<file path="src/rtl/meteor_line_fetch.sv">
// Per-scanline sprite row fetcher and pixel hit tester for the meteor/coin ROM.
// Optional overlap detection is enabled by defining METEOR_OVERLAP_EN.
module meteor_line_fetch #(
  parameter int N_OBJ = 4,
  parameter int X_W   = 10,
  parameter int Y_W   = 10,
  parameter int IDX_W = (N_OBJ > 1) ? $clog2(N_OBJ) : 1
) (
  input  logic                   clk,
  input  logic                   rst_n,
  input  logic                   line_start,
  input  logic [Y_W-1:0]         next_line,
  input  logic [X_W-1:0]         hcount,
  input  logic                   active,
  input  logic [N_OBJ-1:0]       obj_valid,
  input  logic [N_OBJ*X_W-1:0]   obj_x,
  input  logic [N_OBJ*Y_W-1:0]   obj_y,
  input  logic [N_OBJ*2-1:0]     obj_sprite,
  output logic [3:0]             rom_y,
  output logic [1:0]             rom_sprite,
  input  logic [15:0]            rom_bits,
  output logic                   fetch_busy,
  output logic                   pixel_on,
  output logic [IDX_W-1:0]       pixel_obj,
  output logic                   overlap
);

  typedef enum logic [0:0] {IDLE = 1'b0, FETCH = 1'b1} state_t;

  localparam logic [IDX_W-1:0] K_LAST = IDX_W'(N_OBJ - 1);

  state_t           state_r, state_nxt_s;
  logic [Y_W-1:0]   line_q_r;
  logic [IDX_W-1:0] k_r;
  logic             fetch_busy_r;
  logic [15:0]      shadow_row_r [N_OBJ];
  logic [X_W-1:0]   shadow_x_r   [N_OBJ];
  logic [15:0]      disp_row_r   [N_OBJ];
  logic [X_W-1:0]   disp_x_r     [N_OBJ];

  logic             sel_valid_s;
  logic [X_W-1:0]   sel_x_s;
  logic [Y_W-1:0]   sel_y_s;
  logic [1:0]       sel_sprite_s;
  logic [Y_W-1:0]   dy_s;
  logic             in_range_s;
  logic [15:0]      fetch_row_s;
  logic             wr_s;
  logic             last_s;
  logic [3:0]       rom_y_s;
  logic [1:0]       rom_sprite_s;

  logic [X_W-1:0]   dx_s [N_OBJ];
  logic [N_OBJ-1:0] hit_s;
  logic [IDX_W-1:0] win_s;

  logic             pixel_on_r;
  logic [IDX_W-1:0] pixel_obj_r;

  // Select the object fields of the slot currently being fetched
  always_comb begin
    sel_valid_s  = 1'b0;
    sel_x_s      = '0;
    sel_y_s      = '0;
    sel_sprite_s = 2'b00;
    for (int i = 0; i < N_OBJ; i++) begin
      sel_valid_s  = (k_r == IDX_W'(i)) ? obj_valid[i]            : sel_valid_s;
      sel_x_s      = (k_r == IDX_W'(i)) ? obj_x[i*X_W +: X_W]     : sel_x_s;
      sel_y_s      = (k_r == IDX_W'(i)) ? obj_y[i*Y_W +: Y_W]     : sel_y_s;
      sel_sprite_s = (k_r == IDX_W'(i)) ? obj_sprite[i*2 +: 2]    : sel_sprite_s;
    end
  end

  // Modular subtraction lets objects straddling the line wrap still match
  assign dy_s        = line_q_r - sel_y_s;
  assign in_range_s  = sel_valid_s & (dy_s < Y_W'(16));
  assign fetch_row_s = in_range_s ? rom_bits : 16'h0000;

  // Next-state and ROM address decode
  always_comb begin
    state_nxt_s  = state_r;
    last_s       = 1'b0;
    wr_s         = 1'b0;
    rom_y_s      = 4'd0;
    rom_sprite_s = 2'd0;
    case (state_r)
      IDLE: begin
        if (line_start) begin
          state_nxt_s = FETCH;
        end else begin
          state_nxt_s = IDLE;
        end
      end
      FETCH: begin
        rom_y_s      = dy_s[3:0];
        rom_sprite_s = sel_sprite_s;
        if (line_start) begin
          state_nxt_s = FETCH;
        end else if (k_r == K_LAST) begin
          state_nxt_s = IDLE;
          wr_s        = 1'b1;
          last_s      = 1'b1;
        end else begin
          state_nxt_s = FETCH;
          wr_s        = 1'b1;
        end
      end
      default: begin
        state_nxt_s = IDLE;
      end
    endcase
  end

  assign rom_y      = rom_y_s;
  assign rom_sprite = rom_sprite_s;

  // State, line latch and slot counter; a new line_start always restarts at slot 0
  always_ff @(posedge clk or negedge rst_n) begin
    if (!rst_n) begin
      state_r      <= IDLE;
      line_q_r     <= '0;
      k_r          <= '0;
      fetch_busy_r <= 1'b0;
    end else begin
      state_r      <= state_nxt_s;
      fetch_busy_r <= (state_nxt_s == FETCH);
      if (line_start) begin
        line_q_r <= next_line;
        k_r      <= '0;
      end else if (wr_s) begin
        k_r <= last_s ? '0 : k_r + IDX_W'(1);
      end
    end
  end

  assign fetch_busy = fetch_busy_r;

  // Shadow fill; the last slot's row goes straight into the display copy
  always_ff @(posedge clk or negedge rst_n) begin
    if (!rst_n) begin
      for (int i = 0; i < N_OBJ; i++) begin
        shadow_row_r[i] <= 16'h0000;
        shadow_x_r[i]   <= '0;
        disp_row_r[i]   <= 16'h0000;
        disp_x_r[i]     <= '0;
      end
    end else if (wr_s) begin
      for (int i = 0; i < N_OBJ; i++) begin
        if (k_r == IDX_W'(i)) begin
          shadow_row_r[i] <= fetch_row_s;
          shadow_x_r[i]   <= sel_x_s;
        end
        if (last_s) begin
          disp_row_r[i] <= (k_r == IDX_W'(i)) ? fetch_row_s : shadow_row_r[i];
          disp_x_r[i]   <= (k_r == IDX_W'(i)) ? sel_x_s     : shadow_x_r[i];
        end
      end
    end
  end

  // Per-slot hit test against the display buffer; row MSB is the leftmost pixel
  always_comb begin
    hit_s = '0;
    for (int i = 0; i < N_OBJ; i++) begin
      dx_s[i]  = hcount - disp_x_r[i];
      hit_s[i] = active & (dx_s[i] < X_W'(16)) & disp_row_r[i][4'd15 - dx_s[i][3:0]];
    end
  end

  // Lowest hitting index wins
  always_comb begin
    win_s = '0;
    for (int i = N_OBJ - 1; i >= 0; i--) begin
      win_s = hit_s[i] ? IDX_W'(i) : win_s;
    end
  end

  // Pixel output register
  always_ff @(posedge clk or negedge rst_n) begin
    if (!rst_n) begin
      pixel_on_r  <= 1'b0;
      pixel_obj_r <= '0;
    end else begin
      pixel_on_r  <= |hit_s;
      pixel_obj_r <= win_s;
    end
  end

  assign pixel_on  = pixel_on_r;
  assign pixel_obj = pixel_obj_r;

`ifdef METEOR_OVERLAP_EN
  logic [3:0] hit_cnt_s;
  logic       overlap_r;

  // Count simultaneous hits
  always_comb begin
    hit_cnt_s = 4'd0;
    for (int i = 0; i < N_OBJ; i++) begin
      hit_cnt_s = hit_cnt_s + {3'b000, hit_s[i]};
    end
  end

  // Overlap flag register
  always_ff @(posedge clk or negedge rst_n) begin
    if (!rst_n) begin
      overlap_r <= 1'b0;
    end else begin
      overlap_r <= (hit_cnt_s > 4'd1);
    end
  end

  assign overlap = overlap_r;
`else
  assign overlap = 1'b0;
`endif

endmodule

</file>
<file path="config.mk">
export PLATFORM = ihp-sg13g2
export DESIGN_NAME = meteor_line_fetch
export DESIGN_NICKNAME = d
export VERILOG_FILES = /design/src/rtl/meteor_line_fetch.sv
export SDC_FILE = /design/constraint.sdc
export NUM_CORES = 1
export LEC_CHECK = 0
export BUFFER_PORTS_ARGS = -buffer_cell sg13g2_buf_2
export CORE_UTILIZATION = 59
export CTS_BUF_LIST = sg13g2_buf_2 sg13g2_buf_4 sg13g2_buf_8
export DETAILED_ROUTE_END_ITERATION = 6
export GPL_TIMING_DRIVEN = 0
export PLACE_DENSITY = 0.84
export SYNTH_ARGS = -nofsm -noshare
export SYNTH_HDL_FRONTEND = slang
export SYNTH_SLANG_ARGS = --single-unit
</file>
<file path="constraint.sdc">
create_clock -name clk -period 2.5 [get_ports clk]
set_clock_uncertainty 0.2 [all_clocks]
set_input_delay 0.5 -clock clk [delete_from_list [all_inputs] [get_ports clk]]
set_output_delay 0.5 -clock clk [all_outputs]
set_load 0.02 [all_outputs]
</file>
==> out/results.txt, run 1 <==
The fraction of synthesized cell area taken by the top area cell type is 52.0%, and the I/O pin total is 143. The most instantiated library cell after synthesis is sg13g2_dfrbpq_1. The number of buffers and inverters on the critical path is 6. Grouping stages by cell kind, the critical path spends the most delay in compound AO/OA/AOI/OAI gates. After the flow finishes, the layout carries non-filler instances totaling 1231. The run gives 58000 um as the first-pass GRT wire length.

The tools report the number of warning messages in the yosys log as 1. TritonCTS built the clock tree. OpenSTA, run right after detailed placement, puts the worst setup slack at -0.567 ns. Most used flip-flop cell after synthesis: sg13g2_dfrbpq_1. Data on the critical path is required at its endpoint by 2.47 ns.

The tools report the maximum number of pins on one net before global-route repair as 17. The routed wire length on Metal4 was 1730 um. After routing the design area is 0.0221 mm^2. For the final worst setup slack, the log shows -0.0536 ns.

The flow ran to the end, but the final reports show violations. The Metal2 wire length was 20800 um; the number of core rows was 46. The run gives 0 as the max-slew violation total from the final report.

The worst setup path is launched from a register. For the global placement routability congestion, the log shows 0.551. The detailed router placed 8170 vias in this run.

Measured against its own limit, the worst slew margin works out to 78.5%. The area fraction in compound gates after synthesis was 8.69%. The number of cells on the worst reg-to-reg path is 15. For the post-synthesis net count, the log shows 1082. Combinational cells account for 24.3% of the total power. The data arrival time at the worst-slack endpoint was 2.52 ns. For the switching power total, the log shows 0.00229 W. The run gives 5 as the deepest level of the CTS H-tree.

In this run, synthesis produced a sequential element count of 198. In the final timing run, aggregate negative setup slack is -0.944 ns. The clock drives 198 sinks.

The total of endpoints with negative setup slack in the final report came out at 38. The clock-pin slew of the registers on the worst-case setup and hold paths came out at 0.03 ns. Counting instances, the worst hold path has a depth of 2.

The area growth from synthesis to layout is 18.7%. The number of antenna diodes in the final layout is 0. The synthesized netlist devotes 3.35% of its cell area to XOR and XNOR gates.

The vias per cell was 6.64. The biggest area contributor in the post-synthesis netlist is sg13g2_dfrbpq_1. In this run, distinct cell masters in the synthesized netlist total 31. Detailed routing placed a total of 16200 um of wire on Metal3. The core utilization of the finished layout is 71.9%. Counting buffers and inverters, the worst setup path is 15 cells deep.

Of all nets on the critical path, the largest fanout is 6. The synthesized netlist occupies a cell area of 0.0186 mm^2. Among the stages of the critical path, the cell type that occurs most often is sg13g2_o21ai_1. The hold violation total from the final report came out at 0.

After synthesis, the cell types taking the most area are sg13g2_dfrbpq_1, sg13g2_mux2_1, sg13g2_mux4_1. Across the run, the number of max-cap violations was 0. The power share of the sequential group came out at 53.0%. Walking the worst path, the cells encountered are buf_16, mux4_1, a21o_1, a221oi_1, buf_2, o21ai_1, o21ai_1, nand4_1, a221oi_1, buf_2, nand4_1, buf_4, buf_8, buf_8, o21ai_1.

The logs give 0.00800 W for the internal cell power and 29100 um for the HPWL after detailed placement. After floorplanning, the core was sized to cover 0.0308 mm^2. The clock buffer count from CTS is 49. In this run switching power makes up 22.2% of total power.

Synthesis produced 950 cells. The number of max-fanout violations in the final report was 1; the die outline width was 213 um. The chip height works out to 213 um. In this run the tool buffered the top-level ports with 135 buffer cells. The cell sitting at the root of the clock tree is a sg13g2_buf_8. The routed wire length is 38800 um, and the post-place instance area is 0.0204 mm^2. In this run, placement finished with an instance count of 1154.

The cell with the largest stage delay on the worst path is sg13g2_mux4_1. The part of the Yosys area used for sequential elements is 52.0%, and the layout cell share with drive strength beyond 1 is 18.2%. Setup repair after global routing could not meet its margin everywhere. The final period utilization works out to 102%. The setup path with the least slack is of type register to register.

After detailed routing, the number of remaining DRC violations is 0. Of the total power, the clock network draws 22.6%. The flow inserted 0 tap cells.

The logs give 60.5% for the starting density of the core and 629 for the DRC violation total after the first TritonRoute iteration. The via count of the first global-routing pass came out at 8393. The detail-routed net length per standard cell was 31.5 um.

The power density over the cells was 465 mW/mm^2; the initial antenna violation count was 0. Combinational family with the most area after synthesis: multiplexers. For the pin with the worst max-slew slack, the measured transition is 0.538 ns. In this run the static leakage power is 720 nW. After the last flow step, the layout net total stands at 1359. The clock latency on the worst-skew pair was 0.31 ns. Summing the areas of all and, or, nand and nor instances in the mapped netlist gives 13.3% of the synthesized area. A synthesized cell averages 19.6 um^2. Worst min-delay path class: register to register.

The residual antenna-violating net count after detailed routing is 0. Counting instances in the post-synthesis netlist gives the leading cell types as sg13g2_dfrbpq_1, sg13g2_mux2_1, sg13g2_o21ai_1. IR analysis of the VDD net gives a maximum drop of 5.43 mV. Subtracting the final worst setup slack from the clock period gives 2.55 ns. For the worst-case clock buffer depth, the log shows 3.

The die outline area was 0.0453 mm^2; the number of optimization iterations in the first detailed-route pass was 5. Summed over all layers, the global routing overflow is 0. The checks that failed: max-fanout violations, negative setup slack.

After synthesis, the share of cell area in mux cells is 18.1%. The worst setup path is captured at a register. Longest individual stage delay on the worst path: 0.25 ns. Static timing analysis puts the maximum clock frequency at 392 MHz. For the total track usage, the log shows 11.1%.
==> area by class of cell <==
class                           count  area (um^2)
Buffer                             58          566
Clock buffer                       49         1160
Clock inverter                      6         32.7
Fill cell                        1250         8660
Inverter                           42          229
Multi-Input combinational cell    649         8140
Sequential cell                   198         9700
Tie cell                            1         7.26
Timing Repair Buffer              228         2300
==> cell families (layout without fill, tap and decap cells) <==
logic type / after synthesis / after routing
simple gates: 287 / 287
buf+inv: 102 / 383
compound gates: 167 / 167
flops: 198 / 198
xor+xnor: 43 / 43
mux: 152 / 152
other cells: 1 / 1
==> layer usage <==
metal,GRT usage [%],up-vias,share of wire [%]
Metal3,16.9,292,42
Metal5,0,-,0.015
Metal2,28.4,3801,54
Metal1,-,4073,-
Metal4,0.469,4,4.5
==> power by group through the flow <==
stage | clock network (W) | logic [W] | registers, W
6_report | 0.00233 | 0.00250 | 0.00546
5_1_grt | 0.00246 | 0.00269 | 0.00552
4_1_cts | 0.00233 | 0.00244 | 0.00546
3_5_place_dp | 0 | 0.00239 | 0.00549
3_3_place_gp | 0 | 0.00229 | 0.00550
2_1_floorplan | 0 | 0.00191 | 0.00538
==> state kept, by name, indices dropped and copies added (netlist names) <==
signal / cells
disp_x_r: 40
k_r: 2
shadow_row_r: 48
disp_row_r: 64
shadow_x_r: 30
line_q_r: 10
pixel_on: 1
fetch_busy: 1
pixel_obj: 2
==> placed cells by master (no fill, tap or decap), drive strengths merged, types with 8 or more instances in the layout <==
cell	instances
nand4	9
nor2b	29
a21oi	24
nor3	17
nand3	21
buf	335
xnor2	30
nand2	107
and3	9
xor2	13
inv	48
nor2	29
nand3b	8
mux4	31
a221oi	10
mux2	121
and2	11
dfrbpq	198
o21ai	117
nand2b	28
a21o	12
==> worst min-delay path: stages, from the launching register on <==
cell             delay, ns
sg13g2_dfrbpq_1       0.17
sg13g2_nand2_1        0.04
sg13g2_o21ai_1        0.04
==> per-stage QoR <==
| step | total power [W] | hold WS, ns |
|---|---|---|
| 4_1_cts | 0.0102 | 0.0847 |
| 6_report | 0.0103 | 0.0838 |
| 3_3_place_gp | 0.00779 | 0.0679 |
| 2_1_floorplan | 0.00729 | 0.0616 |
| 3_5_place_dp | 0.00788 | 0.0771 |
| 5_1_grt | 0.0107 | 0.0938 |
==> what timing repair did <==
item                                    CTS  global route
hold buffers                              0             0
setup buffers                            12            12
hold endpoints to repair                  0             0
pin swaps                                11             8
gates resized for setup                  20            33
endpoints found under the setup margin  117           104
==> worst paths after layout <==
path | startpoint | to | slack [ns]
hold reg to reg | shadow_row_r[17]$_DFFE_PN0P_ | shadow_row_r[17]$_DFFE_PN0P_ | 0.08
hold / removal | shadow_row_r[17]$_DFFE_PN0P_ | shadow_row_r[17]$_DFFE_PN0P_ | 0.08
setup reg to reg | k_r[1]$_DFFE_PN0P_ | disp_row_r[0]$_DFFE_PN0P_ | -0.05
setup / recovery | k_r[1]$_DFFE_PN0P_ | disp_row_r[0]$_DFFE_PN0P_ | -0.05
max in group asynchronous | rst_n | disp_x_r[9]$_DFFE_PN0P_ | 1.01
min in group asynchronous | rst_n | disp_x_r[8]$_DFFE_PN0P_ | 0.45
Power figures use the tool's default switching activity.
==> run 2: changes to the inputs <==
Settings changed: SLEW_MARGIN set to 30.
Clock period 2.5 ns to 2.45 ns, I/O delays scaled along.
==> run 2 against run 1 <==
Compared with the run above:
- the run still ends with max-fanout violations, negative setup slack unresolved
- sequential share of layout area increased by 0.17 points
- via count increased by 0.16%
- cell count about the same
- maximum frequency increased by 0.37%
- setup slack got worse by 0.041 ns
- die area unchanged
- sequential power increased by 2%
- non-clock buffer count increased by 1
- cell area decreased by 0.38%
- worst hold slack improved by 0.0011 ns
- sequential cell count unchanged
- critical endpoint is now disp_row_r[14]$_DFFE_PN0P_
- largest cell class unchanged
- largest power group unchanged
==> out/results.txt, run 2 (same netlist as run 1, synthesis figures left out) <==
The flow ran to the end, but the final reports show violations. The final reports fail on max-fanout violations, negative setup slack. The final worst setup slack was -0.0941 ns. In this run the worst setup path begins at k_r[1]$_DFFE_PN0P_.

More flip-flops sit in one register than any other, and that register is disp_row_r. The number of antenna diodes in the final layout is 0. Leaving out fill and tap cells, the most frequent cells in the layout are sg13g2_dfrbpq_1, sg13g2_buf_2, sg13g2_buf_1, sg13g2_mux2_1, sg13g2_o21ai_1. The die outline width works out to 213 um. The critical path data required time is 2.42 ns, and the number of optimization iterations in the first detailed-route pass is 5. Data arrives at the worst endpoint at 2.51 ns. The largest single stage delay on the critical path is 0.25 ns. For the number of core rows, the log shows 46.

After routing the design area is 0.0221 mm^2. The largest voltage drop on the vdd net is 5.59 mV, and the headroom to the max-slew limit is 78.9%. Maximum number of pins on one net before global-route repair: 17. The run gives 0 as the initial antenna violation count. The tools report the number of max-fanout violations in the final report as 1.

Excluding fillers, the count of instances in the completed layout stands at 1232. The worst hold path passes through 2 cells. The routed wire length is 38600 um. In this run the critical register-to-register path is launched from k_r[1]$_DFFE_PN0P_. The die covers 0.0453 mm^2. Cells fill 71.6% of the core in the end. The well tap count is 0. The cell repeated most along the worst path was sg13g2_o21ai_1.

Number of fill cells: 1276. The total power was 0.0105 W. For the worst-skew pair, the clock arrives at the later sink with an insertion delay of 0.31 ns. STA classifies the critical path startpoint as a register. The startpoint identified for the worst hold timing path is shadow_row_r[36]$_DFFE_PN0P_. The first global-routing pass estimated 57900 um of wire. Dividing the detail-routed wire length by the instance count gives 31.3 um. Setup repair after global routing could not meet its margin everywhere. The number of cell instances on the worst register-to-register path came out at 15.

STA classifies the critical path endpoint as a register. The run gives 8415 as the via count of the first global-routing pass. Number of vias in the routed layout: 8183.

The cell chosen for the clock root is sg13g2_buf_8. Pin placement for this block handled 143 I/O pins. Leaving out fill and tap cells, the most frequent cell in the layout is sg13g2_dfrbpq_1.

In this run the number of H-tree levels came out at 5. The register with the most flip-flops in the layout has 64 of them. The logs give 0.0204 mm^2 for the post-place instance area and 1360 for the final layout net count. Once detail routing completed, the nets flagged for antenna violations numbered 0.

The count of buffers added on input and output ports is 135. The floorplan step set the die height to 213 um. The tools report the reported max-cap violation count as 0. Along the worst path, the maximum fanout reaches 6. The max-slew violation total from the final report is 0.

After detailed routing, the number of vias per cell comes to 6.64. On the final layout, the worst hold slack is 0.0849 ns. In the routed design, unresolved DRC markers number 0.

In the final layout, the registers with the most flip-flops are disp_row_r: 64 flops, shadow_row_r: 48 flops, disp_x_r: 40 flops. For this design, the slowest cell found on the critical path is sg13g2_mux4_1. TritonCTS built the clock tree. The startpoint-to-endpoint class of the critical path is register to register. After clock tree synthesis, the clock-pin slew on the worst setup and hold paths is 0.03 ns.

The number of clock buffers added by TritonCTS is 49. The area added between synthesis and finish came out at 18.3%. The DRC violation total after the first TritonRoute iteration came out at 504.

After global routing the overflow that remains totals 0. For the pin with the worst max-slew slack, the measured transition is 0.528 ns. Of the cells placed in the final design, the portion with a size suffix greater than 1 is 17.9%.

The leakage power summed over all cells is 719 nW. The signal on the critical path passes through buf_16, mux4_1, a21o_1, a221oi_1, buf_2, o21ai_1, o21ai_1, nand4_1, a221oi_1, buf_2, nand4_1, buf_4, buf_8, buf_8, o21ai_1. Timing would allow up to 393 MHz.

The worst path in the final design needs a cycle of 2.54 ns, including I/O delays and setup. Hold violation total from the final report: 0. The tools report the worst-case clock buffer depth as 3. Core area: 0.0308 mm^2. The number of placed instances, taps included, is 1154.

Total track usage: 11.1%. The global placement routability congestion is 0.551. The HPWL after detailed placement came out at 29100 um.

The tree built by TritonCTS fans out to 198 sinks. The final period utilization works out to 104%. The initial utilization of the core area, before any placement, comes to 60.5%. The min-delay analysis places its worst path in the category register to register. The power density over the cells is 477 mW/mm^2, and the total of endpoints with negative setup slack in the final report is 54.
## run 2: cell count changes in the layout (fill, tap and decap cells not counted), sizes merged
cell | previous run | this run
buf | 335 | 336
## run 2: per-stage QoR
step	TNS [ns]	worst slack (ns)
floorplan	0	0.104
global placement	-162.43	-0.815
detailed placement	-41.22	-0.617
CTS	0	0.00649
global route	-12.64	-0.276
finish	-2.29	-0.0941
## run 2: worst max-delay path: cells and delay by family (launching register included)
kind                   cells  cell delay, ns
flip-flops                 1            0.21
AND/OR/NAND/NOR            2            0.26
AO/OA/AOI/OAI              6            0.84
buffers and inverters      6            0.66
multiplexers               1            0.25
## run 2: worst paths after layout
kind / endpoint / slack, ns
setup / recovery: disp_row_r[14]$_DFFE_PN0P_ / -0.09
hold / removal: shadow_row_r[36]$_DFFE_PN0P_ / 0.08
setup reg to reg: disp_row_r[14]$_DFFE_PN0P_ / -0.09
hold reg to reg: shadow_row_r[36]$_DFFE_PN0P_ / 0.08
max in group asynchronous: disp_x_r[9]$_DFFE_PN0P_ / 0.99
min in group asynchronous: shadow_x_r[17]$_DFFE_PN0P_ / 0.42
## run 2: layout make-up
class	count	area [um^2]	share of cell area (%)
inverter	42	229	1.04
timing repair buffer	229	2230	10.1
sequential	198	9700	44.0
multi-input combinational	649	8130	36.8
buffer	58	566	2.57
clock buffer	49	1160	5.24
tie	1	7.26	0.0329
clock inverter	6	32.7	0.148
## run 2: power breakdown
| group | internal, W | switching, W |
|---|---|---|
| combinational | 0.00145 | 0.00112 |
| sequential | 0.00526 | 0.000309 |
| clock | 0.00147 | 0.000909 |
| total | 0.00818 | 0.00234 |
## run 2: per-layer routing
layer   routed length (um)  track usage, %  up-vias
Metal1                   -               -     4078
Metal2               20400            28.2     3814
Metal3               16200            16.9      287
Metal4                1880           0.527        4
Metal5                  49               0        -
## run 2: timing repair
item                       in CTS  in global routing
gates resized for setup        23                 23
hold endpoints to repair        0                  0
setup buffers                  14                 11
pin swaps                      12                 10
gates cloned                    0                  0
hold buffers                    0                  0
setup endpoints to repair     136                105
==> run 3: changes to the inputs <==
Settings changed: CORE_MARGIN set to 20.
==> run 3 against run 2 <==
Compared with the run above:
- the flow still finishes with violations (max-fanout violations, negative setup slack)
- register-to-register slack worse by 0.04 ns
- clock power about the same
- via count increased by 1.4%
- routed wire length grew 3.1%
==> out/results.txt, run 3 (same netlist as run 1, synthesis figures left out) <==
The run finished, with violations left. The number of core rows came out at 46. The startpoint-to-endpoint class of the critical path was register to register.

The final layout contains 1358 nets. The final period utilization was 105%; the number of cell instances on the worst register-to-register path was 17. The worst hold path terminates at shadow_row_r[51]$_DFFE_PN0P_. The total overflow left after global routing is 0. The top cell types in the final layout, fill and taps aside, are sg13g2_dfrbpq_1, sg13g2_buf_2, sg13g2_mux2_1.

0 antenna diodes ended up in the layout. The category of the worst setup path capture point is a register. The logs give 387 MHz for the maximum clock frequency and 0 for the initial antenna violation count.

The clock-pin slew of the registers on the worst-case setup and hold paths is 0.03 ns. Setup violations remaining at the end of the flow were counted as 43. The run gives 143 as the I/O pin total. In this run the power density over the cells is 478 mW/mm^2.

The start point of the worst min-delay path was shadow_row_r[51]$_DFFE_PN0P_. The logs give 17 for the maximum number of pins on one net before global-route repair and 198 for the TritonCTS sink count. The H-tree generated during clock tree synthesis spans 5 levels. The total area inside the core boundary comes to 0.0309 mm^2.

The die outline width is 218 um. The area growth from synthesis to layout is 18.4%. Max-cap violations in this run came to 0.

Detailed placement finished with a half-perimeter wire length of 30100 um. The final worst setup slack was -0.131 ns. The routed design has 39800 um of wire. Summed over all failing endpoints, the final setup total negative slack is -2.00 ns. The via count of the first global-routing pass was 8214. Worst min-delay path class: register to register.

At the end of routability-driven placement, the weighted congestion stood at 0.575. The destination of the worst register-to-register timing path was disp_row_r[13]$_DFFE_PN0P_. Setup slack of the most critical reg-to-reg path: -0.13 ns. Register with the most flip-flops: disp_row_r.

The leakage power summed over all cells is 732 nW. For this run, the slowest stage of the critical path takes 0.25 ns. The setup slack after placement was -0.557 ns.

The library cell used most frequently in the layout, excluding fill and tap cells, is sg13g2_dfrbpq_1. Port buffering added 135 buffers. Setup repair after global routing could not meet its margin everywhere. The die outline area was 0.0474 mm^2. The largest registers in the layout are disp_row_r: 64 flops, shadow_row_r: 48 flops, disp_x_r: 40 flops. The routed design could run at a clock period as short as 2.58 ns. At the pin with the least slew margin, the transition time is 0.490 ns. The number of clock buffers added by TritonCTS is 49. The logs give 0 for the residual antenna-violating net count after detailed routing and 5.04 mV for the largest voltage drop on the vdd net. For this run, design rule violations remaining after detail routing come to 0.

The total track usage was 10.9%; the detail-routed net length per standard cell was 32.4 um. The hold violation total from the final report came out at 0. Number of max-fanout violations in the final report: 1. The flip-flop count of the largest register after layout is 64, and the critical path data required time is 2.41 ns.

The first global-routing pass estimated 59600 um of wire. For the max-slew violation total from the final report, the log shows 0. The worst setup path is launched from a register.

Traced cell by cell, the critical path runs through buf_8, buf_16, mux4_1, a21o_1, a221oi_1, buf_2, o21ai_1, buf_1, nor2_1, o21ai_1, a221oi_1, buf_2, nand4_1, buf_4, buf_8, buf_8, o21ai_1. The logs give 0.0221 mm^2 for the final instance area and 80.5% for the headroom to the max-slew limit. For the clock latency on the worst-skew pair, the log shows 0.31 ns. Once the floorplan was initialized, standard cells occupied 60.4% of the core. In this run the vertical extent of the chip is 218 um. The launch instance of the worst register-to-register path is k_r[1]$_DFFE_PN0P_. TritonCTS built the clock tree. In the routed layout, each cell is associated on average with a via count of 6.74.

For the data arrival time at the worst-slack endpoint, the log shows 2.55 ns. For this block, the initial DRC count from the detailed router was 507. Before antenna repair, the detailed router went through 4 iterations. The run gives 0.0204 mm^2 as the post-place instance area. The routed layout has 8296 vias. The worst-case clock buffer depth was 3. Cells fill 71.5% of the core in the end. The checks that failed: max-fanout violations, negative setup slack. Of all nets on the critical path, the largest fanout is 6.

Cell chosen for the clock root: sg13g2_buf_8. The layout cell share with drive strength beyond 1 is 18.0%. The well tap count is 0, and the number of stages on the worst hold path is 2. The slowest stage of the critical path is the sg13g2_mux4_1 cell.
run 3: how the worst max path moves through the flow:
| stage | from | slack [ns] | end | cells after the start |
|---|---|---|---|---|
| after floorplan | obj_y[30] | 0.10 | disp_row_r[10]$_DFFE_PN0P_ | 12 |
| after global placement | rst_n | -0.78 | shadow_x_r[16]$_DFFE_PN0P_ | 1 |
| after detailed placement | k_r[1]$_DFFE_PN0P_ | -0.56 | disp_row_r[10]$_DFFE_PN0P_ | 15 |
| after CTS | k_r[1]$_DFFE_PN0P_ | 0.008 | disp_row_r[13]$_DFFE_PN0P_ | 16 |
| after global routing | k_r[0]$_DFFE_PN0P_ | -0.33 | disp_row_r[3]$_DFFE_PN0P_ | 16 |
| final | k_r[1]$_DFFE_PN0P_ | -0.13 | disp_row_r[13]$_DFFE_PN0P_ | 17 |
run 3: routing by layer:
metal / track usage [%] / up-vias / routed length (um)
Metal1: - / 4076 / -
Metal2: 28.5 / 3924 / 21200
Metal3: 16.5 / 292 / 16800
Metal4: 0.0740 / 4 / 1790
Metal5: 0 / - / 16
run 3: layout make-up:
cell class	instances	area [um^2]
flip-flops and latches	198	9700
clock inverters	6	32.7
inverters	42	229
plain buffers	59	591
repair buffers	226	2220
multi-input cells	649	8120
fillers	1243	8820
tie cells	1	7.26
clock buffers	49	1160
run 3: timing repair:
action / in CTS / in global routing
hold buffers: 0 / 0
resized for setup: 22 / 26
pin swaps: 9 / 11
endpoints found under the setup margin: 142 / 106
setup buffers: 11 / 13
endpoints found under the hold margin: 0 / 0
run 3: report_power, final:
group / switching, W / internal [W]
Clock: 0.000913 / 0.00147
Combinational: 0.00114 / 0.00145
Sequential: 0.000313 / 0.00526
Total: 0.00237 / 0.00818
run 3: critical path: cells and delay by family, from the launching register on:
kind,cells,cell delay (ns)
buffers and inverters,8,0.83
AO/OA/AOI/OAI,6,0.75
multiplexers,1,0.25
AND/OR/NAND/NOR,2,0.21
flip-flops,1,0.19
run 3: stage by stage:
stage	cells	total power (W)	hold slack (ns)
after floorplan	950	0.00744	0.0616
after global placement	1085	0.00795	0.0675
after detailed placement	1153	0.00806	0.0761
after CTS	1218	0.0105	0.0836
after global routing	1230	0.0109	0.0971
final	1230	0.0105	0.0828
